`config.mk`:
```
export PLATFORM = ihp-sg13g2
export DESIGN_NAME = usb_dev_txn_ctrl
export DESIGN_NICKNAME = d
export VERILOG_FILES = /design/src/rtl/usb_pkg.sv /design/src/rtl/usb_toggle_bank.sv /design/src/rtl/usb_dev_txn_ctrl.sv
export SDC_FILE = /design/constraint.sdc
export NUM_CORES = 1
export LEC_CHECK = 0
export ABC_AREA = 1
export CAP_MARGIN = 20
export CORE_AREA = 35 35 111 114
export CTS_CLUSTER_SIZE = 4
export DETAILED_ROUTE_END_ITERATION = 8
export DIE_AREA = 0 0 146 149
export DONT_BUFFER_PORTS = 1
export HOLD_SLACK_MARGIN = 0.03
export PLACE_DENSITY = 0.76
export RECOVER_POWER = 25
export SLEW_MARGIN = 20
export SYNTH_ARGS = -nofsm -noshare
export SYNTH_HDL_FRONTEND = slang
export SYNTH_SLANG_ARGS = --single-unit
```
`constraint.sdc`:
```
create_clock -name clk -period 1.95 [get_ports clk]
set_clock_uncertainty 0.15 [all_clocks]
set_input_delay 0.195 -clock clk [delete_from_list [all_inputs] [get_ports clk]]
set_output_delay 0.195 -clock clk [all_outputs]
set_load 0.02 [all_outputs]
```
`src/rtl/usb_pkg.sv`:
```
// Shared definitions for the USB device transaction sequencer: PID codes,
// sequencer states and a token classifier.
package usb_pkg;

  localparam logic [3:0] PID_OUT   = 4'b0001;
  localparam logic [3:0] PID_IN    = 4'b1001;
  localparam logic [3:0] PID_SETUP = 4'b1101;
  localparam logic [3:0] PID_DATA0 = 4'b0011;
  localparam logic [3:0] PID_DATA1 = 4'b1011;
  localparam logic [3:0] PID_ACK   = 4'b0010;
  localparam logic [3:0] PID_NAK   = 4'b1010;
  localparam logic [3:0] PID_STALL = 4'b1110;

  typedef enum logic [2:0] {
    S_IDLE,
    S_IN_PID,
    S_IN_DATA,
    S_IN_WAIT,
    S_OUT_WAIT,
    S_OUT_RX,
    S_HS
  } state_t;

  function automatic logic is_token(input logic [3:0] pid);
    return (pid == PID_OUT) || (pid == PID_IN) || (pid == PID_SETUP);
  endfunction

endpackage

```
`src/rtl/usb_toggle_bank.sv`:
```
// Per-endpoint DATA0/DATA1 toggle bits with one shared index for clear,
// flip and read. Clear wins over flip.
module usb_toggle_bank #(
  parameter int NUM_EP = 4,
  parameter int EPW    = 2
) (
  input  logic           clk,
  input  logic           rst_n,
  input  logic [EPW-1:0] idx,
  input  logic           flip,
  input  logic           clr,
  output logic           rd
);

  logic [NUM_EP-1:0] bits;

  always_ff @(posedge clk or negedge rst_n) begin
    if (!rst_n) begin
      bits <= '0;
    end else if (clr) begin
      bits[idx] <= 1'b0;
    end else if (flip) begin
      bits[idx] <= ~bits[idx];
    end
  end

  assign rd = bits[idx];

endmodule

```
`src/rtl/usb_dev_txn_ctrl.sv`:
```
// Device-side transaction sequencer: decodes tokens, runs IN/OUT data phases
// with per-endpoint data toggles and issues the handshake through usb_link.
module usb_dev_txn_ctrl
  import usb_pkg::*;
#(
  parameter int NUM_EP = 4,
  parameter int EPW    = 2
) (
  input  logic              clk,
  input  logic              rst_n,
  input  logic              rx_pid_en,
  input  logic [3:0]        rx_pid,
  input  logic [3:0]        rx_endp,
  input  logic              crc5_err,
  input  logic              time_out,
  input  logic              rx_lt_sop,
  input  logic              rx_lt_eop,
  input  logic              rx_lt_valid,
  input  logic [7:0]        rx_lt_data,
  output logic              rx_lt_ready,
  output logic [3:0]        tx_pid,
  output logic [6:0]        tx_addr,
  output logic [3:0]        tx_endp,
  output logic              tx_valid,
  input  logic              tx_ready,
  output logic              tx_lt_sop,
  output logic              tx_lt_eop,
  output logic              tx_lt_valid,
  output logic [7:0]        tx_lt_data,
  output logic              tx_lt_cancle,
  input  logic              tx_lt_ready,
  output logic [EPW-1:0]    ep_sel,
  input  logic [NUM_EP-1:0] in_avail,
  input  logic              in_valid,
  input  logic              in_eop,
  input  logic [7:0]        in_data,
  output logic              in_ready,
  output logic              in_done,
  input  logic [NUM_EP-1:0] out_space,
  output logic              out_valid,
  output logic              out_eop,
  output logic [7:0]        out_data,
  input  logic              out_ready,
  output logic              out_commit,
  output logic              out_drop
);

  localparam logic [4:0] NUM_EP_L = 5'(NUM_EP);

  state_t         state, state_nx;
  logic [EPW-1:0] ep_sel_nx;
  logic [3:0]     hs_pid, hs_pid_nx;
  logic           is_setup, is_setup_nx;
  logic           space_q, space_nx;
  logic           dtog_q, dtog_nx;
  logic           pend_q, pend_nx;
  logic [3:0]     pend_pid, pend_pid_nx;
  logic [3:0]     pend_endp, pend_endp_nx;

  logic           tog_rd, tog_flip, tog_clr;
  logic [EPW-1:0] tog_idx;

  logic           tok_live, act;
  logic [3:0]     act_pid, act_endp;
  logic           ep_ok, zlp;
  logic [3:0]     data_pid;
  logic           unused_ok;

  assign unused_ok = rx_lt_sop;
  assign tx_addr   = '0;
  assign tx_endp   = '0;

  // A token that arrives while busy is parked here and served from idle.
  assign tok_live = rx_pid_en && !crc5_err && is_token(rx_pid);
  assign act      = tok_live || pend_q;
  assign act_pid  = tok_live ? rx_pid  : pend_pid;
  assign act_endp = tok_live ? rx_endp : pend_endp;
  assign ep_ok    = {1'b0, act_endp} < NUM_EP_L;
  assign zlp      = in_eop && !in_valid;
  assign data_pid = tog_rd ? PID_DATA1 : PID_DATA0;

  usb_toggle_bank #(.NUM_EP(NUM_EP), .EPW(EPW)) u_toggle (
    .clk   (clk),
    .rst_n (rst_n),
    .idx   (tog_idx),
    .flip  (tog_flip),
    .clr   (tog_clr),
    .rd    (tog_rd)
  );

  always_ff @(posedge clk or negedge rst_n) begin
    if (!rst_n) begin
      state     <= S_IDLE;
      ep_sel    <= '0;
      hs_pid    <= '0;
      is_setup  <= 1'b0;
      space_q   <= 1'b0;
      dtog_q    <= 1'b0;
      pend_q    <= 1'b0;
      pend_pid  <= '0;
      pend_endp <= '0;
    end else begin
      state     <= state_nx;
      ep_sel    <= ep_sel_nx;
      hs_pid    <= hs_pid_nx;
      is_setup  <= is_setup_nx;
      space_q   <= space_nx;
      dtog_q    <= dtog_nx;
      pend_q    <= pend_nx;
      pend_pid  <= pend_pid_nx;
      pend_endp <= pend_endp_nx;
    end
  end

  always_comb begin
    state_nx     = state;
    ep_sel_nx    = ep_sel;
    hs_pid_nx    = hs_pid;
    is_setup_nx  = is_setup;
    space_nx     = space_q;
    dtog_nx      = dtog_q;
    pend_nx      = pend_q;
    pend_pid_nx  = pend_pid;
    pend_endp_nx = pend_endp;
    tog_idx      = ep_sel;
    tog_flip     = 1'b0;
    tog_clr      = 1'b0;
    rx_lt_ready  = 1'b0;
    tx_pid       = '0;
    tx_valid     = 1'b0;
    tx_lt_sop    = 1'b0;
    tx_lt_eop    = 1'b0;
    tx_lt_valid  = 1'b0;
    tx_lt_data   = '0;
    tx_lt_cancle = 1'b0;
    in_ready     = 1'b0;
    in_done      = 1'b0;
    out_valid    = 1'b0;
    out_eop      = 1'b0;
    out_data     = '0;
    out_commit   = 1'b0;
    out_drop     = 1'b0;

    if (state != S_IDLE && tok_live) begin
      pend_nx      = 1'b1;
      pend_pid_nx  = rx_pid;
      pend_endp_nx = rx_endp;
      state_nx     = S_IDLE;
      tx_lt_cancle = (state == S_IN_DATA);
      out_drop     = (state == S_OUT_RX);
    end else begin
      case (state)
        S_IDLE: begin
          pend_nx = 1'b0;
          if (act) begin
            ep_sel_nx   = act_endp[EPW-1:0];
            is_setup_nx = (act_pid == PID_SETUP);
            if (!ep_ok) begin
              hs_pid_nx = PID_STALL;
              state_nx  = S_HS;
            end else if (act_pid == PID_IN) begin
              if (in_avail[act_endp[EPW-1:0]]) begin
                state_nx = S_IN_PID;
              end else begin
                hs_pid_nx = PID_NAK;
                state_nx  = S_HS;
              end
            end else begin
              tog_idx  = act_endp[EPW-1:0];
              tog_clr  = (act_pid == PID_SETUP);
              state_nx = S_OUT_WAIT;
            end
          end
        end

        S_IN_PID: begin
          tx_lt_valid = 1'b1;
          tx_lt_sop   = 1'b1;
          tx_lt_eop   = zlp;
          tx_lt_data  = {~data_pid, data_pid};
          if (tx_lt_ready) state_nx = zlp ? S_IN_WAIT : S_IN_DATA;
        end

        S_IN_DATA: begin
          tx_lt_valid = in_valid;
          tx_lt_eop   = in_eop;
          tx_lt_data  = in_data;
          in_ready    = tx_lt_ready;
          if (in_valid && tx_lt_ready && in_eop) state_nx = S_IN_WAIT;
        end

        S_IN_WAIT: begin
          if (rx_pid_en) begin
            if (rx_pid == PID_ACK) begin
              tog_flip = 1'b1;
              in_done  = 1'b1;
            end
            state_nx = S_IDLE;
          end else if (time_out) begin
            state_nx = S_IDLE;
          end
        end

        S_OUT_WAIT: begin
          if (rx_pid_en) begin
            if (rx_pid == PID_DATA0 || rx_pid == PID_DATA1) begin
              dtog_nx  = (rx_pid == PID_DATA1);
              space_nx = out_space[ep_sel];
              state_nx = S_OUT_RX;
            end else begin
              state_nx = S_IDLE;
            end
          end else if (time_out) begin
            state_nx = S_IDLE;
          end
        end

        S_OUT_RX: begin
          rx_lt_ready = out_ready;
          out_valid   = rx_lt_valid && space_q;
          out_eop     = rx_lt_valid && rx_lt_eop && space_q;
          out_data    = space_q ? rx_lt_data : 8'h00;
          if (time_out) begin
            out_drop = 1'b1;
            state_nx = S_IDLE;
          end else if (rx_lt_valid && rx_lt_eop && out_ready) begin
            state_nx = S_HS;
            // SETUP must always be accepted, so a full endpoint only loses the data.
            if (!space_q) begin
              out_drop  = 1'b1;
              hs_pid_nx = is_setup ? PID_ACK : PID_NAK;
            end else if (dtog_q != tog_rd) begin
              out_drop  = 1'b1;
              hs_pid_nx = PID_ACK;
            end else begin
              out_commit = 1'b1;
              tog_flip   = 1'b1;
              hs_pid_nx  = PID_ACK;
            end
          end
        end

        S_HS: begin
          tx_valid = 1'b1;
          tx_pid   = hs_pid;
          if (tx_ready) state_nx = S_IDLE;
        end

        default: state_nx = S_IDLE;
      endcase
    end
  end

endmodule
```
`ihp-sg13g2_excerpts/config.mk`:
```
# From ihp-sg13g2/config.mk (excerpt)
# The design's config.mk overrides what is set with ?=.
export DONT_USE_CELLS += \
sg13g2_lgcp_1 \
sg13g2_sighold \
sg13g2_slgcp_1 \
sg13g2_dfrbp_2
export IO_PLACER_V ?= Metal2
export IO_PLACER_H ?= Metal3
export CORE_MARGIN ?= 17.5
export PLACE_DENSITY ?= 0.65
export MIN_ROUTING_LAYER    ?= Metal2
export MAX_ROUTING_LAYER    ?= Metal5
```
`ihp-sg13g2_excerpts/tech.lef`:
```
# From ihp-sg13g2/lef/sg13g2_tech.lef (excerpt)
LAYER Metal2
  TYPE ROUTING ;
  DIRECTION VERTICAL ;
  PITCH 0.48 ;
  WIDTH 0.20 ;
END Metal2
LAYER Metal3
  TYPE ROUTING ;
  DIRECTION HORIZONTAL ;
  PITCH 0.42 ;
  WIDTH 0.20 ;
END Metal3
LAYER Metal4
  TYPE ROUTING ;
  DIRECTION VERTICAL ;
  PITCH 0.48 ;
  WIDTH 0.20 ;
END Metal4
LAYER Metal5
  TYPE ROUTING ;
  DIRECTION HORIZONTAL ;
  PITCH 0.42 ;
  WIDTH 0.20 ;
END Metal5
# From ihp-sg13g2/lef/sg13g2_stdcell.lef (excerpt)
SITE CoreSite
  CLASS CORE ;
  SIZE 0.48 BY 3.78 ;
END CoreSite
```
`ihp-sg13g2_excerpts/setRC.tcl`:
```
# From ihp-sg13g2/setRC.tcl (excerpt)
# Resistance in kohm and capacitance in pF, per um of wire. Final timing uses extracted values instead.
set_layer_rc -layer Metal2 -resistance 2.53519E-03 -capacitance 1.69121E-04
set_layer_rc -layer Metal3 -resistance 1.54329E-03 -capacitance 1.82832E-04
set_layer_rc -layer Metal4 -resistance 6.31424E-04 -capacitance 1.66454E-04
set_layer_rc -layer Metal5 -resistance 6.84051E-04 -capacitance 8.57431E-05
set_wire_rc -signal -resistance 2.07259E-03 -capacitance 1.73072E-04
set_wire_rc -clock -resistance 2.48603E-03 -capacitance 1.44812E-04
```
`ihp-sg13g2_excerpts/cells.lib`:
```
/* An excerpt, not the whole library; the values are those that the flow read. Cells: for some kinds
   of gate, the type with the most total area after synthesis of the first run. Some cells of the
   worst setup path after layout of the first run are included. Some of that path's arcs have their
   delay table, with only the index points near the path's slews and loads. Everything else is left
   out. */
/* ihp-sg13g2/lib/sg13g2_stdcell_typ_1p20V_25C.lib */
library (sg13g2_stdcell_typ_1p20V_25C) {
  delay_model : table_lookup;
  capacitive_load_unit (1,pf);
  leakage_power_unit : "1pW";
  time_unit : "1ns";
  voltage_unit : "1V";
  input_threshold_pct_fall : 50;
  input_threshold_pct_rise : 50;
  nom_temperature : 25;
  nom_voltage : 1.2;
  output_threshold_pct_fall : 50;
  output_threshold_pct_rise : 50;
  slew_lower_threshold_pct_fall : 20;
  slew_lower_threshold_pct_rise : 20;
  slew_upper_threshold_pct_fall : 80;
  slew_upper_threshold_pct_rise : 80;
  operating_conditions (sg13g2_stdcell_typ_1p20V_25C) {
    process : 1;
    temperature : 25;
    voltage : 1.2;
  }
  lu_table_template (TIMING_DELAY_7x7ds1) {
    variable_1 : input_net_transition;
    variable_2 : total_output_net_capacitance;
  }
  cell (sg13g2_buf_1) {
    area : 7.2576;
    pin (X) {
      direction : "output";
      function : "A";
      timing () {
        related_pin : "A";
        timing_sense : positive_unate;
        timing_type : combinational;
        cell_fall (TIMING_DELAY_7x7ds1) {
          index_1 ("0.0186, 0.0966");
          index_2 ("0.001, 0.0234");
          values ( \
            "0.0526983, 0.107891", \
            "0.0854813, 0.142136" \
          );
        }
      }
    }
    pin (A) {
      direction : "input";
      capacitance : 0.00226339;
    }
  }
  cell (sg13g2_dfrbpq_1) {
    area : 48.9888;
    cell_leakage_power : 510.516;
    pin (Q) {
      direction : "output";
      function : "IQ";
    }
    pin (CLK) {
      direction : "input";
      capacitance : 0.00276968;
    }
    pin (D) {
      direction : "input";
      capacitance : 0.00141962;
    }
    pin (RESET_B) {
      direction : "input";
      capacitance : 0.00508666;
    }
    ff (IQ,IQN) {
      clear : "RESET_B'";
      clocked_on : "CLK";
      next_state : "D";
    }
  }
  cell (sg13g2_inv_1) {
    area : 5.4432;
    cell_leakage_power : 63.0032;
    pin (Y) {
      direction : "output";
      function : "!(A)";
    }
    pin (A) {
      direction : "input";
      capacitance : 0.00286745;
    }
  }
  cell (sg13g2_inv_2) {
    area : 7.2576;
    pin (Y) {
      direction : "output";
      function : "!(A)";
      timing () {
        related_pin : "A";
        timing_sense : negative_unate;
        timing_type : combinational;
        cell_rise (TIMING_DELAY_7x7ds1) {
          index_1 ("0.0186, 0.0966");
          index_2 ("0.001, 0.0468, 0.078");
          values ( \
            "0.0178818, 0.0843021, 0.127549", \
            "0.0336635, 0.126716, 0.171697" \
          );
        }
      }
    }
    pin (A) {
      direction : "input";
      capacitance : 0.00567488;
    }
  }
  cell (sg13g2_nand2_1) {
    area : 7.2576;
    cell_leakage_power : 81.2456;
    pin (Y) {
      direction : "output";
      function : "!(A*B)";
    }
    pin (A) {
      direction : "input";
      capacitance : 0.00288593;
    }
    pin (B) {
      direction : "input";
      capacitance : 0.00297812;
    }
  }
  cell (sg13g2_nand2_2) {
    area : 10.8864;
    pin (Y) {
      direction : "output";
      function : "!(A*B)";
      timing () {
        related_pin : "B";
        timing_sense : negative_unate;
        timing_type : combinational;
        cell_fall (TIMING_DELAY_7x7ds1) {
          index_1 ("0.0186, 0.0966");
          index_2 ("0.001, 0.0468, 0.078");
          values ( \
            "0.0335398, 0.133185, 0.199677", \
            "0.0573555, 0.170153, 0.237361" \
          );
        }
      }
    }
    pin (A) {
      direction : "input";
      capacitance : 0.00559162;
    }
    pin (B) {
      direction : "input";
      capacitance : 0.00571313;
    }
  }
  cell (sg13g2_nor2_2) {
    area : 10.8864;
    pin (Y) {
      direction : "output";
      function : "!(A+B)";
      timing () {
        related_pin : "A";
        timing_sense : negative_unate;
        timing_type : combinational;
        cell_fall (TIMING_DELAY_7x7ds1) {
          index_1 ("0.0186, 0.0966");
          index_2 ("0.001, 0.0234");
          values ( \
            "0.0236448, 0.0508169", \
            "0.0488899, 0.091966" \
          );
        }
      }
    }
    pin (A) {
      direction : "input";
      capacitance : 0.00580332;
    }
    pin (B) {
      direction : "input";
      capacitance : 0.00560432;
    }
  }
  cell (sg13g2_o21ai_1) {
    area : 9.072;
    cell_leakage_power : 126.64;
    pin (Y) {
      direction : "output";
      function : "!((A1+A2)*B1)";
      timing () {
        related_pin : "A2";
        timing_sense : negative_unate;
        timing_type : combinational;
        cell_rise (TIMING_DELAY_7x7ds1) {
          index_1 ("0.0186, 0.0966, 0.174");
          index_2 ("0.001, 0.0234, 0.039");
          values ( \
            "0.0584838, 0.216364, 0.323736", \
            "0.0878974, 0.251992, 0.359716", \
            "0.108542, 0.286795, 0.394957" \
          );
        }
      }
    }
    pin (A1) {
      direction : "input";
      capacitance : 0.00337155;
    }
    pin (A2) {
      direction : "input";
      capacitance : 0.0033406;
    }
    pin (B1) {
      direction : "input";
      capacitance : 0.00320963;
    }
  }
}
```
# Word-level counts from Yosys, hierarchy flattened
# Cells that the tools add are included.
op_classes:
  order_cmp: 5
  eq_ne: 25
  n_mux: 93
  n_bitwise: 5
  reduce_logical: 26
op_table:
  columns: ["cell", "count"]
  rows:
  - ["$mux 4", 15]
  - ["$mux 1", 44]
  - ["$mux 3", 14]
  - ["$mux 8", 4]
  - ["$pmux 3 s7", 1]
  - ["$eq 4x4->1 const B", 5]
  - ["$pmux 8 s2", 1]
  - ["$ne 3x3->1 const B", 5]
  - ["$logic_and 1x1->1", 11]
  - ["$mux 2", 5]
  - ["$eq 3x3->1 const B", 3]
  - ["$lt 2x3->1 const B", 3]
  - ["$eq 4x2->1 const B", 2]
  - ["$not 4->4", 2]
  - ["$pmux 4 s2", 1]
  - ["$reduce_and 7->1", 1]
  - ["$bmux 1 s2", 3]
  - ["$eq 3x2->1 const B", 2]
  - ["$pmux 1 s2", 3]
  - ["$reduce_bool 2->1", 3]
  - ["$reduce_and 5->1", 1]
  - ["$and 4x4->4", 1]
  - ["$bwmux 4", 1]
  - ["$eq 4x1->1 const B", 1]
  - ["other kinds (16)", 22]
word_totals:
  register_bits: 25
  out_inout_bits: 45
  word_cells: 164

# Logic depth before layout (Yosys ltp)
# Gate-level depths: netlist of the first run.
logic_depth:
  depth_word: 22
  mapped_depth: 21
  depth_no_buf: 20

# Cells and area by module
# A second synthesis of the first run with hierarchy kept.
hier_totals:
  cells_unflattened: 291
  hier_area_um2: 3391.0
modules_own_cells:
  columns: ["module", "instances", "cells_per_inst", "area_each_um2"]
  rows:
  - ["usb_dev_txn_ctrl", 1, 251, 2902.9]
  - ["usb_toggle_bank", 1, 40, 488.1]

# Worst setup path before layout of the first run
# Ideal clock, no wire load.
synth_timing:
  path_type: "input to output"
  startpoint: "input port rx_pid[1]"
  endpoint: "output port out_drop"
  t_arrival_ps: 1490
  required_time_ps: 1605
  slack_ps: 115
  path_stages: 18
  cell_sequence: "nor2_2 nand3_1 buf_4 nand2_2 nand2_2 nor2_2 nand2_2 nand2_1 nand2_2 nand2_2 nor2b_2 nor2_1 nand2_2 nand2_2 nand2_2 inv_1 o21ai_1 a21oi_1"
synth_via:
  elab_chain_cells: 20
  word_cells_on_any_way: 26
  cone_classes: "order compare (1); eq/ne (5); mux (15); reduce/logical (5)"
synth_rtl:
  columns: ["element", "line", "text"]
  rows:
  - ["start: declaration", "usb_dev_txn_ctrl.sv:12", "input logic [3:0] rx_pid,"]
  - ["branches (longest 19 deep; another with $lt 4x3->1)", null, null]
  - ["$mux 1 *", "usb_dev_txn_ctrl.sv:144", "if (state != S_IDLE && tok_live) begin"]
  - ["end: declaration", "usb_dev_txn_ctrl.sv:45", "output logic out_drop"]
# Every way passes the cells marked *. The select of a mux whose other input is x is not followed.

# Worst setup path in the final report of the first run
layout_timing:
  startpoint: "input port rx_pid[0]"
  endpoint: "register u_toggle.bits[0]"
layout_via:
  elab_chain_cells: 21
  word_cells_on_any_way: 47
  cone_classes: "order compare (3); eq/ne (7); mux (27); bitwise (3); reduce/logical (7)"
layout_rtl:
  columns: ["element", "line", "text"]
  rows:
  - ["branches (longest 21 deep; another with $lt 4x3->1)", null, null]
  - ["end signal: indexed assignment", "usb_toggle_bank.sv:23", "bits[idx] <= ~bits[idx];"]
  - ["end: declaration", "usb_toggle_bank.sv:15", "logic [NUM_EP-1:0] bits;"]
# Several ways; the timed one is not identified. The select of a mux whose other input is x is not followed.
# A chain may end at the register's enable or synchronous reset.

# Use of the excerpt's cells after synthesis of the first run
synth_cells_by_type:
  columns: ["lib_cell", "count", "area_um2"]
  rows:
  - ["dfrbpq_1", 24, 1175.7]
  - ["nand2_1", 58, 420.9]
  - ["inv_1", 52, 283.0]
  - ["o21ai_1", 30, 272.2]
  - ["nand2_2", 16, 174.2]
  - ["buf_1", 15, 108.9]
  - ["nor2_2", 7, 76.2]
  - ["types not in the excerpt (17)", 111, 1003.3]
  - ["total", 313, 3514.4]

# Cell delays on the worst setup path of the routed design of the first run
# With extracted wires. A load is pins plus wire; the timer also models wire resistance, so a delay can differ from the table's value at that load.
layout_launch:
  path_type: "input to register"
  input_arrival_ns: 0.1950
layout_arcs:
  columns: ["lib_cell", "pins", "edges", "input_wire_delay_ns", "input_transition_ns", "load_cap_pF", "arc_delay_ns", "t_out_ns"]
  rows:
  - ["nand2_2", "B -> Y", "rise -> fall", 0.0003, 0.0006, 0.0160, 0.0596, 0.2549]
  - ["inv_2", "A -> Y", "fall -> rise", 0.0001, 0.0548, 0.0072, 0.0358, 0.2908]
  - ["nand3_1", "C -> Y", "rise -> fall", 0.0001, 0.0280, 0.0083, 0.1046, 0.3954]
  - ["buf_2", "A -> X", "fall -> fall", 0.0001, 0.0936, 0.0190, 0.1205, 0.5159]
  - ["buf_1", "A -> X", "fall -> fall", 0.0003, 0.0426, 0.0074, 0.0786, 0.5948]
  - ["o21ai_1", "A2 -> Y", "fall -> rise", 0.0000, 0.0324, 0.0144, 0.1589, 0.7537]
  - ["nand3_1", "C -> Y", "rise -> fall", 0.0002, 0.1714, 0.0066, 0.1369, 0.8908]
  - ["nand2_2", "B -> Y", "fall -> rise", 0.0001, 0.0912, 0.0238, 0.0885, 0.9793]
  - ["nor2_2", "A -> Y", "rise -> fall", 0.0002, 0.0705, 0.0082, 0.0526, 1.0322]
  - ["buf_1", "A -> X", "fall -> fall", 0.0001, 0.0329, 0.0033, 0.0644, 1.0966]
  - ["buf_1", "A -> X", "fall -> fall", 0.0000, 0.0209, 0.0033, 0.0593, 1.1559]
  - ["buf_1", "A -> X", "fall -> fall", 0.0000, 0.0205, 0.0084, 0.0718, 1.2278]
  - ["buf_2", "A -> X", "fall -> fall", 0.0002, 0.0351, 0.0092, 0.0797, 1.3076]
  - ["buf_1", "A -> X", "fall -> fall", 0.0001, 0.0272, 0.0072, 0.0716, 1.3793]
  - ["buf_1", "A -> X", "fall -> fall", 0.0001, 0.0315, 0.0043, 0.0663, 1.4457]
  - ["buf_1", "A -> X", "fall -> fall", 0.0000, 0.0236, 0.0033, 0.0604, 1.5062]
  - ["buf_1", "A -> X", "fall -> fall", 0.0000, 0.0206, 0.0044, 0.0619, 1.5681]
  - ["buf_1", "A -> X", "fall -> fall", 0.0000, 0.0235, 0.0036, 0.0610, 1.6292]
  - ["buf_1", "A -> X", "fall -> fall", 0.0000, 0.0213, 0.0046, 0.0627, 1.6919]
  - ["buf_1", "A -> X", "fall -> fall", 0.0000, 0.0241, 0.0048, 0.0645, 1.7564]
  - ["o21ai_1", "A2 -> Y", "fall -> rise", 0.0000, 0.0248, 0.0037, 0.0798, 1.8363]
  - ["nand3_1", "A -> Y", "rise -> fall", 0.0000, 0.0732, 0.0045, 0.0840, 1.9204]
  - ["nand2_1", "B -> Y", "fall -> rise", 0.0000, 0.0681, 0.0032, 0.0504, 1.9708]
layout_capture:
  t_arrival_ns: 1.9708
  required_time_ns: 1.8781
  slack_ns: -0.0927

==> out/qor.tcl, run 1 <==
set qor(core.rowCount) 20
set qor(detail_route.iter0.violations) 114
set qor(clock_latency_ns) 0.20
set qor(power_density_cells_nw_per_um2) 540.6
set qor(top_layer_used) {Metal5}
set qor(rr_startpoint) {pend_pid[0]$_DFFE_PN0P_}
set qor(path_class) {in -> reg}
set qor(via_count) 2201
set qor(synthDominantCellAreaShare) 0.3345
set qor(postSynthCellCount) 313
set qor(worstRegToRegCells) 23
set qor(io_pins) 90
set qor(critical_path_depth) 23
set qor(synth.area.top_cells) {sg13g2_dfrbpq_1, sg13g2_nand2_1, sg13g2_inv_1}
set qor(yosysWarnings) 1
set qor(worst-path-buf-inv) 14
set qor(synth_top_cell_by_area) {sg13g2_dfrbpq_1}
set qor(layout_setup_ws_ns) -0.09269
set qor(ctsRootBufferMaster) {sg13g2_buf_4}
set qor(setup_repair_after_global_routing_missed_its_margin) {yes}
set qor(route.metal4.wl_um) 391
set qor(hold_depth) 3
set qor(max_capacitance_violation_count) 0
set qor(timing_hold_violations_final) 0
set qor(initial_core_util) 0.6130
set qor(critical_path.max_stage_delay_ns) 0.16
set qor(setup_viol_count_final) 3
set qor(timing.final.crit_period_ns) 2.043
set qor(drt-metal2-wl_mm) 4.826
set qor(syn_area_um2) 3514
set qor(area_growth_pct) 24.32
set qor(report.final.slew_viol_count) 0
set qor(worst-endpoint-required_ns) 1.88
set qor(cp_top_family) {buffers and inverters}
set qor(synthDistinctLibCells) 24
set qor(die_area_um2) 21750
set qor(routedWlPerCell_um) 25.17
set qor(cts-buffers-inserted) 5
set qor(critPathMostFrequentCell) {sg13g2_buf_1}
set qor(startpoint) {rx_pid[0]}
set qor(tritoncts) {built}
set qor(power_switching_share) 0.3743
set qor(power.combinational.fraction) 0.482
set qor(antenna_cells) 0
set qor(post_route_cells_drive_above_1_share) 0.1421
set qor(remaining_drc_errors) 0
set qor(detail_route.wirelength_mm) 10.09
set qor(vias_in_the_first_global_route) 2122
set qor(cts_htree_levels) 2
set qor(well_tap_count) 0
set qor(fanout_violations) 0
set qor(hp-start) {time_out}
set qor(critical_path_peak_fanout) 5
set qor(cp.arrival_ns) 1.97
set qor(numClockSinks) 24
set qor(dpl.hpwl_mm) 8.050
set qor(post-route-util) 0.7620
set qor(cp-end-kind) {register}
set qor(vdd_ir_drop_max_mv) 6.637
set qor(portBuffers) 0
set qor(switching_power_mw) 0.8840
set qor(hp-class) {in -> reg}
set qor(slew-limit-headroom) 0.8544
set qor(drtPass1Iterations) 4
set qor(internal_power_mw) 1.478
set qor(critical_path.cell_chain) {nand2_2 -> inv_2 -> nand3_1 -> buf_2 -> buf_1 -> o21ai_1 -> nand3_1 -> nand2_2 -> nor2_2 -> buf_1 -> buf_1 -> buf_1 -> buf_2 -> buf_1 -> buf_1 -> buf_1 -> buf_1 -> buf_1 -> buf_1 -> buf_1 -> o21ai_1 -> nand3_1 -> nand2_1}
set qor(status) {complete, but fails checks}
set qor(clk_path_buf_depth) 2
set qor(peak_clock_frequency_supported_by_timing_ghz) 0.4896
set qor(globalplace.congestion) 0.6185
set qor(antenna_found_initial) 0
set qor(worst_path_max_delay_cell) {sg13g2_o21ai_1}
set qor(grt_start_max_net_pins) 25
set qor(worst_setup_hold_path_clk_slew_ns) 0.05
set qor(overflow) 0
set qor(synthesis.area_per_instance_um2) 11.23
set qor(design.final.nets) 448
set qor(tightestPinTransition_ns) 0.3652
set qor(p_leak_nw) 108.3
set qor(failed_checks) {setup timing}
set qor(post-layout-total-power_mw) 2.362
set qor(p_seq_frac) 0.430
set qor(metal3RoutedLength_mm) 4.849
set qor(grtUsageTotal) 0.05964
set qor(vias_per_cell) 5.489
set qor(floorplan.core_area_um2) 5734
set qor(fp.dieH_um) 149
set qor(die_w_um) 146
set qor(yosysSeqAreaShare) 0.3345
set qor(global_route_wire_length_before_repair_mm) 14.41
set qor(power.clock.fraction) 0.088
set qor(finalCritPeriodShare) 1.048
set qor(postPlaceCellArea_um2) 3861
set qor(non_filler_cell_area_final_um2) 4369
set qor(setup-tns-final_ns) -0.2464
set qor(ant_nets) 0
set qor(n_fill_cell) 276
set qor(postSynthRegisterBits) 24
set qor(worst_setup_path_start_kind) {primary input}
cells in the mapped netlist:
cell type / n
sg13g2_nor2_1: 30
sg13g2_or2_1: 1
sg13g2_nand2_2: 16
sg13g2_a21oi_1: 17
sg13g2_a21o_1: 4
sg13g2_buf_4: 1
sg13g2_and2_1: 2
sg13g2_inv_1: 52
sg13g2_nor2b_1: 8
sg13g2_dfrbpq_1: 24
sg13g2_buf_1: 15
sg13g2_o21ai_1: 30
sg13g2_nand3_1: 17
sg13g2_nand3b_1: 1
sg13g2_nand2b_1: 2
sg13g2_and3_1: 4
sg13g2_nor2b_2: 1
sg13g2_nor2_2: 7
sg13g2_nor4_1: 1
sg13g2_nand2_1: 58
sg13g2_nor3_1: 16
sg13g2_a22oi_1: 2
sg13g2_tielo: 1
sg13g2_nand4_1: 3
per-layer routing:
layer | global-route usage | vias to the layer above
Metal5 | 0 | -
Metal4 | 0 | 4
Metal3 | 0.1036 | 65
Metal2 | 0.1387 | 965
Metal1 | - | 1167
cells in the final DEF, fill, tap and decap left out:
master / n
sg13g2_nor2_1: 27
sg13g2_buf_1: 72
sg13g2_or2_1: 1
sg13g2_nor4_1: 1
sg13g2_nand2_1: 50
sg13g2_buf_8: 2
sg13g2_nand3b_1: 1
sg13g2_nor2_2: 10
sg13g2_o21ai_1: 30
sg13g2_a22oi_1: 2
sg13g2_nor3_2: 2
sg13g2_nand4_1: 3
sg13g2_a21o_1: 4
sg13g2_nor3_1: 14
sg13g2_dfrbpq_2: 3
sg13g2_buf_2: 6
sg13g2_dlygate4sd3_1: 8
sg13g2_inv_2: 3
sg13g2_inv_1: 49
sg13g2_a21oi_2: 1
sg13g2_dfrbpq_1: 21
sg13g2_a21oi_1: 16
sg13g2_nand3_1: 17
sg13g2_and2_1: 2
sg13g2_nand2_2: 24
sg13g2_tielo: 12
sg13g2_nor2b_2: 1
sg13g2_nand2b_1: 2
sg13g2_and3_1: 4
sg13g2_nor2b_1: 8
sg13g2_buf_4: 5
power groups by stage:
stage | sequential (mW) | combinational [mW] | clock (mW)
final | 1.02 | 1.14 | 0.207
after global routing | 1.03 | 1.26 | 0.226
after CTS | 1.01 | 1.05 | 0.212
after detailed placement | 1.02 | 0.943 | 0
after global placement | 1.02 | 0.915 | 0
after floorplan | 1.00 | 0.671 | 0
what timing repair did:
| item | in CTS | in global routing |
|---|---|---|
| pin swaps | 17 | 14 |
| gates resized for setup | 9 | 13 |
| setup buffers | 18 | 9 |
| hold buffers | 8 | 0 |
| hold endpoints to repair | 30 | 0 |
| setup endpoints to repair | 4 | 7 |
flip-flops by register name, summed over array words and instances (netlist names):
name / count
pend_q: 1
u_toggle.bits: 4
dtog_q: 1
pend_pid: 4
space_q: 1
hs_pid: 3
pend_endp: 4
state: 3
ep_sel: 2
is_setup: 1
logic make-up (layout without fill, tap and decap cells):
group	after synthesis	count (layout)	share of synthesized area
other	1	12	0.002065
DFF	24	24	0.3345
and+or+nand+nor	167	167	0.4058
AOI/OAI and AO/OA	53	53	0.1420
buffers and inverters	68	145	0.1156
stage by stage:
stage                     instances  setup WS, ns  hold slack (ns)
after global routing            401       -0.2103          0.09631
after CTS                       389     -0.007928          0.07548
after global placement          358       0.01231           0.1162
final                           401      -0.09269          0.08355
after floorplan                 324        0.1154           0.1020
after detailed placement        358      -0.01812           0.1189
worst paths after layout:
kind | endpoint | slack (ns)
min in group asynchronous | u_toggle.bits[1]$_DFFE_PN0P_ | 0.49
setup / recovery | u_toggle.bits[0]$_DFFE_PN0P_ | -0.09
max in group asynchronous | pend_q$_DFFE_PN0P_ | 0.82
hold / removal | state[1]$_DFFE_PN0P_ | 0.08
hold reg to reg | pend_pid[1]$_DFFE_PN0P_ | 0.12
setup reg to reg | u_toggle.bits[0]$_DFFE_PN0P_ | -0.06
tightest hold or removal path, delay by kind of cell:
kind            cells  cell delay, ns
compound gates      3            0.21
layout make-up:
class | count | area (um2) | share of cell area
Multi-Input combinational cell | 220 | 1985 | 0.4543
Sequential cell | 24 | 1181 | 0.2703
Timing Repair Buffer | 88 | 754.8 | 0.1728
Inverter | 52 | 288.5 | 0.06603
Tie cell | 12 | 87.09 | 0.01993
Clock buffer | 5 | 72.58 | 0.01661
No activity file was read; power rests on OpenSTA's default activity.
==> run 2, diff against run 1 <==
--- a/config.mk
+++ b/config.mk
@@ -15,6 +15,7 @@
 export HOLD_SLACK_MARGIN = 0.03
 export PLACE_DENSITY = 0.76
 export RECOVER_POWER = 25
+export SETUP_SLACK_MARGIN = 0.1
 export SLEW_MARGIN = 20
 export SYNTH_ARGS = -nofsm -noshare
 export SYNTH_HDL_FRONTEND = slang
==> run 2 against run 1 <==
Net effect:
- the run still ends with setup timing unresolved
- sequential power about the same
- clock power about the same
- setup slack worse by 0.022 ns
- power grew 2.1%
- sequential share of layout area shrank 0.63 points
- non-clock buffer count rose by 8
- critical endpoint is now out_commit
==> out/qor.tcl, run 2 (synthesis results as in run 1) <==
set qor(grtUsageTotal) 0.06023 ;# was 0.05964
set qor(tightestPinTransition_ns) 0.3651 ;# was 0.3652 ns
set qor(cts_htree_levels) 2 ;# unchanged
set qor(core.rowCount) 20 ;# unchanged
set qor(portBuffers) 0 ;# unchanged
set qor(clock_latency_ns) 0.20 ;# about the same
set qor(cp-end-kind) {output pin} ;# was register
set qor(setup_viol_count_final) 5 ;# was 3
set qor(p_seq_frac) 0.421 ;# was 0.430
set qor(commonest_cells_after_routing_fill_and_taps_aside) {sg13g2_buf_1, sg13g2_inv_1, sg13g2_nand2_1} ;# was sg13g2_buf_1, sg13g2_nand2_1, sg13g2_inv_1
set qor(remaining_drc_errors) 0 ;# unchanged
set qor(vdd_ir_drop_max_mv) 6.629 ;# was 6.637 mV
set qor(post-layout-total-power_mw) 2.411 ;# was 2.362 mW
set qor(report.final.slew_viol_count) 0 ;# unchanged
set qor(hp-class) {in -> reg} ;# unchanged
set qor(timing_hold_violations_final) 0 ;# unchanged
set qor(clk_path_buf_depth) 2 ;# unchanged
set qor(pre_cts_slack_ns) -0.01812 ;# unchanged
set qor(most_common_cell_after_layout_fill_and_taps_aside) {sg13g2_buf_1} ;# unchanged
set qor(die_area_um2) 21750 ;# unchanged
set qor(internal_power_mw) 1.505 ;# was 1.478 mW
set qor(worst_setup_hold_path_clk_slew_ns) 0.05 ;# about the same
set qor(failed_checks) {setup timing} ;# unchanged
set qor(power_switching_share) 0.3758 ;# was 0.3743
set qor(dpl.hpwl_mm) 8.050 ;# unchanged
set qor(n_fill_cell) 260 ;# was 276
set qor(via_count) 2221 ;# was 2201
set qor(initial_core_util) 0.6130 ;# unchanged
set qor(detail_route.iter0.violations) 131 ;# was 114
set qor(routedWlPerCell_um) 24.93 ;# was 25.17 um
set qor(timing.final.crit_period_ns) 2.065 ;# was 2.043 ns
set qor(fanout_violations) 0 ;# unchanged
set qor(globalplace.congestion) 0.6185 ;# unchanged
set qor(cts-buffers-inserted) 5 ;# unchanged
set qor(global_route_wire_length_before_repair_mm) 14.57 ;# was 14.41 mm
set qor(route.metal4.wl_um) 322 ;# was 391 um
set qor(antenna_cells) 0 ;# unchanged
set qor(vias_in_the_first_global_route) 2161 ;# was 2122
set qor(well_tap_count) 0 ;# unchanged
set qor(drtPass1Iterations) 4 ;# unchanged
set qor(io_pins) 90 ;# unchanged
set qor(die_w_um) 146 ;# unchanged
set qor(ctsRootBufferMaster) {sg13g2_buf_4} ;# unchanged
set qor(drt-metal2-wl_mm) 4.889 ;# was 4.826 mm
set qor(worst-endpoint-required_ns) 1.60 ;# was 1.88 ns
set qor(antenna_found_initial) 0 ;# unchanged
set qor(status) {complete, but fails checks} ;# unchanged
set qor(overflow) 0 ;# unchanged
set qor(layout_setup_ws_ns) -0.1147 ;# was -0.09269 ns
set qor(power.combinational.fraction) 0.492 ;# was 0.482
set qor(power_density_cells_nw_per_um2) 539.1 ;# was 540.6 nW/um2
set qor(grt_start_max_net_pins) 25 ;# unchanged
set qor(area_growth_pct) 27.26 ;# was 24.32%
set qor(path_class) {in -> out} ;# was in -> reg
set qor(dp_cells) 358 ;# unchanged
set qor(post-route-util) 0.7801 ;# was 0.7620
set qor(tritoncts) {built} ;# unchanged
set qor(fp.dieH_um) 149 ;# unchanged
set qor(floorplan.core_area_um2) 5734 ;# unchanged
set qor(design.final.nets) 456 ;# was 448
set qor(slew-limit-headroom) 0.8544 ;# about the same
set qor(peak_clock_frequency_supported_by_timing_ghz) 0.4843 ;# was 0.4896 GHz
set qor(max_capacitance_violation_count) 0 ;# unchanged
set qor(reg.largest.list) {pend_endp (4), pend_pid (4), u_toggle.bits (4)} ;# unchanged
set qor(setup_repair_after_global_routing_missed_its_margin) {yes} ;# unchanged
set qor(detail_route.wirelength_mm) 10.20 ;# was 10.09 mm
set qor(metal3RoutedLength_mm) 4.983 ;# was 4.849 mm
set qor(numClockSinks) 24 ;# unchanged
set qor(finalCritPeriodShare) 1.059 ;# was 1.048
set qor(layout.cells.non_filler) 409 ;# was 401
set qor(ant_nets) 0 ;# unchanged
set qor(worst_setup_path_start_kind) {primary input} ;# unchanged
set qor(switching_power_mw) 0.9061 ;# was 0.8840 mW
set qor(post_route_cells_drive_above_1_share) 0.1736 ;# was 0.1421
set qor(cp.arrival_ns) 1.72 ;# was 1.97 ns
set qor(p_leak_nw) 104.7 ;# was 108.3 nW
set qor(critical_path_peak_fanout) 6 ;# was 5
set qor(power.clock.fraction) 0.087 ;# was 0.088
set qor(vias_per_cell) 5.430 ;# was 5.489
-- run 2: layout make-up --
| type | count | area [um2] | area share |
|---|---|---|---|
| Inverter | 52 | 288.5 | 0.06450 |
| Sequential cell | 24 | 1181 | 0.2641 |
| Tie cell | 12 | 87.09 | 0.01947 |
| Clock buffer | 5 | 72.58 | 0.01623 |
| Timing Repair Buffer | 96 | 818.3 | 0.1830 |
| Multi-Input combinational cell | 220 | 2025 | 0.4527 |
-- run 2: path summary, 6_finish.rpt --
kind / start / cells after the start / end / slack (ns)
max in group asynchronous: rst_n / 3 / pend_q$_DFFE_PN0P_ / 0.80
min in group asynchronous: rst_n / 2 / u_toggle.bits[1]$_DFFE_PN0P_ / 0.51
setup / recovery: rx_pid_en / 20 / out_commit / -0.11
hold / removal: time_out / 3 / state[1]$_DFFE_PN0P_ / 0.08
hold reg to reg: hs_pid[1]$_DFFE_PN0P_ / 2 / hs_pid[1]$_DFFE_PN0P_ / 0.14
setup reg to reg: state[0]$_DFFE_PN0P_ / 21 / u_toggle.bits[0]$_DFFE_PN0P_ / -0.07
-- run 2: power by group through the flow --
stage	Clock, mW	Combinational (mW)	Sequential (mW)
final	0.210	1.19	1.02
after global placement	0	0.915	1.02
after detailed placement	0	0.943	1.02
after floorplan	0	0.671	1.00
after CTS	0.212	1.07	1.01
after global routing	0.229	1.31	1.03
-- run 2: repair_timing --
item / CTS / global route
hold buffers: 8 / 0
endpoints found under the setup margin: 4 / 14
gates cloned: 0 / 0
hold endpoints to repair: 30 / 0
resized for setup: 14 / 22
setup buffers: 19 / 15
pin swaps: 21 / 25
-- run 2: critical path: stages --
cell and delay [ns]:
sg13g2_nand2_2 0.06, sg13g2_inv_2 0.03, sg13g2_nand3_1 0.11, sg13g2_buf_2 0.12, sg13g2_nand2_1 0.05, sg13g2_nand2_2 0.07, sg13g2_nor2_2 0.14, sg13g2_nand3_1 0.14
sg13g2_nand2_2 0.08, sg13g2_buf_2 0.09, sg13g2_nand2_2 0.06, sg13g2_nor2_2 0.07, sg13g2_nor2_2 0.04, sg13g2_nand2_2 0.04, sg13g2_nand2_2 0.04, sg13g2_nand2_2 0.04
sg13g2_inv_2 0.03, sg13g2_buf_1 0.07, sg13g2_nor3_2 0.10, sg13g2_buf_2 0.13
-- run 2: layer usage --
metal   share of wire  vias up  global-route usage
Metal1              -     1180                   -
Metal2           0.48      992              0.1389
Metal3           0.49       49              0.1055
Metal4          0.032        0                   0
Metal5              0        -                   0
-- run 2: through the flow --
stage               area [um2]  hold WS (ns)  setup TNS [ns]
floorplan                 3594        0.1020               0
global placement          3861        0.1162               0
detailed placement        3861        0.1189        -0.01812
CTS                       4262       0.07548       -0.007928
global route              4473       0.09283          -1.184
finish                    4473       0.08071         -0.3702
==> run 3, diff against run 2 <==
--- a/config.mk
+++ b/config.mk
@@ -7,13 +7,13 @@
 export LEC_CHECK = 0
 export ABC_AREA = 1
 export CAP_MARGIN = 20
-export CORE_AREA = 35 35 111 114
+export CORE_AREA = 35 35 120 123
 export CTS_CLUSTER_SIZE = 4
 export DETAILED_ROUTE_END_ITERATION = 8
-export DIE_AREA = 0 0 146 149
+export DIE_AREA = 0 0 155 158
 export DONT_BUFFER_PORTS = 1
 export HOLD_SLACK_MARGIN = 0.03
-export PLACE_DENSITY = 0.76
+export PLACE_DENSITY = 0.62
 export RECOVER_POWER = 25
 export SETUP_SLACK_MARGIN = 0.1
 export SLEW_MARGIN = 20
==> run 3 against run 2 <==
Net effect:
- the flow still finishes with violations (setup timing)
- first-iteration DRC count rose by 18%
- die area rose by 13%
- sequential cell count did not move
- via count rose by 12%
- routed wire length rose by 12%
- critical path depth rose by 3
- worst hold slack got worse by 0.0023 ns
- combinational power rose by 17%
- utilization fell by 10 points
- clock power fell by 3%
- power rose by 8.3%
- critical path type is now reg -> reg
- critical endpoint is now u_toggle.bits[0]$_DFFE_PN0P_
- largest cell class unchanged
==> out/qor.tcl, run 3 (synthesis results as in run 1) <==
set qor(critical_path.cell_chain) {inv_1 -> nand2_2 -> nand2_2 -> nand2_2 -> nor2_2 -> nand2_2 -> nand2_2 -> nand2_2 -> nor2_2 -> buf_1 -> buf_2 -> buf_2 -> buf_2 -> buf_1 -> buf_1 -> buf_1 -> buf_1 -> buf_1 -> buf_1 -> buf_1 -> o21ai_1 -> nand3_1 -> nand2_1} ;# was nand2_2 -> inv_2 -> nand3_1 -> buf_2 -> nand2_1 -> nand2_2 -> nor2_2 -> nand3_1 -> nand2_2 -> buf_2 -> nand2_2 -> nor2_2 -> nor2_2 -> nand2_2 -> nand2_2 -> nand2_2 -> inv_2 -> buf_1 -> nor3_2 -> buf_2
set qor(cp-end-kind) {register} ;# was output pin
set qor(grtUsageTotal) 0.05957 ;# was 0.06023
set qor(core.rowCount) 22 ;# was 20
set qor(overflow) 0 ;# unchanged
set qor(initial_core_util) 0.4974 ;# was 0.6130
set qor(vias_in_the_first_global_route) 2359 ;# was 2161
set qor(tightestPinTransition_ns) 0.2564 ;# was 0.3651 ns
set qor(commonest_cells_after_routing_fill_and_taps_aside) {sg13g2_buf_1, sg13g2_inv_1, sg13g2_nand2_1} ;# unchanged
set qor(power_density_cells_nw_per_um2) 544.1 ;# was 539.1 nW/um2
set qor(hp-class) {in -> reg} ;# unchanged
set qor(cts-buffers-inserted) 5 ;# unchanged
set qor(power.combinational.fraction) 0.533 ;# was 0.492
set qor(io_pins) 90 ;# unchanged
set qor(die_area_um2) 24490 ;# was 21750 um2
set qor(most_common_cell_after_layout_fill_and_taps_aside) {sg13g2_buf_1} ;# unchanged
set qor(worst-path-buf-inv) 12 ;# was 6
set qor(tritoncts) {built} ;# unchanged
set qor(failed_checks) {setup timing} ;# unchanged
set qor(post-route-util) 0.6790 ;# was 0.7801
set qor(timing.final.crit_period_ns) 2.088 ;# was 2.065 ns
set qor(p_leak_nw) 165.5 ;# was 104.7 nW
set qor(portBuffers) 0 ;# unchanged
set qor(critPathMostFrequentCell) {sg13g2_buf_1} ;# was sg13g2_nand2_2
set qor(detail_route.wirelength_mm) 11.43 ;# was 10.20 mm
set qor(power.clock.fraction) 0.078 ;# was 0.087
set qor(clock_latency_ns) 0.19 ;# was 0.20 ns
set qor(layout_setup_ws_ns) -0.1376 ;# was -0.1147 ns
set qor(post_route_cells_drive_above_1_share) 0.1867 ;# was 0.1736
set qor(area_growth_pct) 36.50 ;# was 27.26%
set qor(reg.largest.list) {pend_endp (4), pend_pid (4), u_toggle.bits (4)} ;# unchanged
set qor(floorplan.core_area_um2) 7065 ;# was 5734 um2
set qor(cts_htree_levels) 2 ;# unchanged
set qor(peak_clock_frequency_supported_by_timing_ghz) 0.4790 ;# was 0.4843 GHz
set qor(slew-limit-headroom) 0.8978 ;# was 0.8544
set qor(cp_top_family) {buffers and inverters} ;# was simple AND/OR/NAND/NOR gates
set qor(setup_viol_count_final) 7 ;# was 5
set qor(via_count) 2486 ;# was 2221
set qor(routedWlPerCell_um) 25.39 ;# was 24.93 um
set qor(well_tap_count) 0 ;# unchanged
set qor(internal_power_mw) 1.621 ;# was 1.505 mW
set qor(setup-tns-final_ns) -0.6279 ;# was -0.3702 ns
set qor(p_seq_frac) 0.389 ;# was 0.421
set qor(non_filler_cell_area_final_um2) 4797 ;# was 4473 um2
set qor(worst-endpoint-required_ns) 1.88 ;# was 1.60 ns
set qor(critical_path.max_stage_delay_ns) 0.18 ;# was 0.14 ns
set qor(postPlaceCellArea_um2) 3886 ;# was 3861 um2
set qor(vdd_ir_drop_max_mv) 4.610 ;# was 6.629 mV
set qor(ctsRootBufferMaster) {sg13g2_buf_4} ;# unchanged
set qor(finalHoldWorstSlack_ns) 0.07838 ;# was 0.08071 ns
set qor(worst_setup_hold_path_clk_slew_ns) 0.05 ;# about the same
set qor(fp.dieH_um) 158 ;# was 149 um
set qor(detail_route.iter0.violations) 155 ;# was 131
set qor(die_w_um) 155 ;# was 146 um
set qor(numClockSinks) 24 ;# unchanged
set qor(fanout_violations) 0 ;# unchanged
set qor(ant_nets) 0 ;# unchanged
set qor(drtPass1Iterations) 4 ;# unchanged
set qor(path_class) {reg -> reg} ;# was in -> out
set qor(timing_hold_violations_final) 0 ;# unchanged
set qor(antenna_found_initial) 0 ;# unchanged
set qor(vias_per_cell) 5.524 ;# was 5.430
set qor(grt_start_max_net_pins) 25 ;# unchanged
set qor(global_route_wire_length_before_repair_mm) 16.01 ;# was 14.57 mm
set qor(critical_path_peak_fanout) 5 ;# was 6
set qor(dpl.hpwl_mm) 8.376 ;# was 8.050 mm
set qor(report.final.slew_viol_count) 0 ;# unchanged
set qor(max_capacitance_violation_count) 0 ;# unchanged
set qor(finalCritPeriodShare) 1.071 ;# was 1.059
set qor(design.final.nets) 497 ;# was 456
set qor(worst_path_max_delay_cell) {sg13g2_dfrbpq_1} ;# was sg13g2_nor2_2
set qor(antenna_cells) 0 ;# unchanged
set qor(post-layout-total-power_mw) 2.610 ;# was 2.411 mW
set qor(remaining_drc_errors) 0 ;# unchanged
set qor(globalplace.congestion) 0.6060 ;# was 0.6185
set qor(setup_repair_after_global_routing_missed_its_margin) {yes} ;# unchanged
set qor(clk_path_buf_depth) 2 ;# unchanged
set qor(cp.arrival_ns) 2.02 ;# was 1.72 ns
set qor(switching_power_mw) 0.9892 ;# was 0.9061 mW
set qor(status) {complete, but fails checks} ;# unchanged
set qor(power_switching_share) 0.3790 ;# was 0.3758
set qor(worst_setup_path_start_kind) {register} ;# was primary input
[run 3: cell types whose count changed in the layout (fill, tap and decap cells not counted), sizes merged]
cell  delta
buf     +41
[run 3: cell type report]
| cell class | instances | area (um2) |
|---|---|---|
| flip-flops and latches | 24 | 1179 |
| multi-input cells | 220 | 2034 |
| inverters | 52 | 288.5 |
| repair buffers | 137 | 1136 |
| clock buffers | 5 | 72.58 |
| tie cells | 12 | 87.09 |
| fillers | 382 | 2268 |
[run 3: layer usage]
metal   up-vias  routed length (um)  global-route usage
Metal5        -                   0                   0
Metal4        0                 623            0.001475
Metal3      111                5274             0.09970
Metal2     1109                5526              0.1419
Metal1     1266                   -                   -
[run 3: worst paths after layout]
check | depth (start not counted) | slack, ns | startpoint | endpoint
setup / recovery | 23 | -0.14 | pend_endp[3]$_DFFE_PN0P_ | u_toggle.bits[0]$_DFFE_PN0P_
hold / removal | 3 | 0.08 | rx_pid[2] | pend_pid[2]$_DFFE_PN0P_
setup reg to reg | 23 | -0.14 | pend_endp[3]$_DFFE_PN0P_ | u_toggle.bits[0]$_DFFE_PN0P_
hold reg to reg | 2 | 0.12 | pend_pid[1]$_DFFE_PN0P_ | pend_pid[1]$_DFFE_PN0P_
max in group asynchronous | 3 | 0.80 | rst_n | hs_pid[1]$_DFFE_PN0P_
min in group asynchronous | 2 | 0.52 | rst_n | u_toggle.bits[2]$_DFFE_PN0P_
[run 3: worst register-to-register path, delay by kind of cell, from the launching register on]
family	cells	stage delay, ns
compound gates	1	0.06
buf+inv	12	0.84
flops	1	0.18
simple gates	10	0.74
[run 3: repair_timing]
| item | in CTS | in global routing |
|---|---|---|
| endpoints found under the setup margin | 9 | 18 |
| hold endpoints to repair | 30 | 0 |
| gates cloned | 0 | 0 |
| setup buffers | 50 | 20 |
| hold buffers | 8 | 0 |
| gates resized for setup | 19 | 29 |
| pin swaps | 17 | 31 |
[run 3: power groups by stage]
stage	combinational, mW	clock, mW	sequential [mW]
after CTS	1.19	0.209	1.01
after global placement	0.933	0	1.02
after floorplan	0.671	0	1.00
final	1.39	0.203	1.02
after global routing	1.52	0.224	1.03
after detailed placement	0.954	0	1.02
[run 3: stage by stage]
stage               instances  worst slack, ns
finish                    450          -0.1376
global route              450          -0.2326
CTS                       426         -0.02012
detailed placement        363         -0.06200
global placement          363         -0.04698
floorplan                 324           0.1154
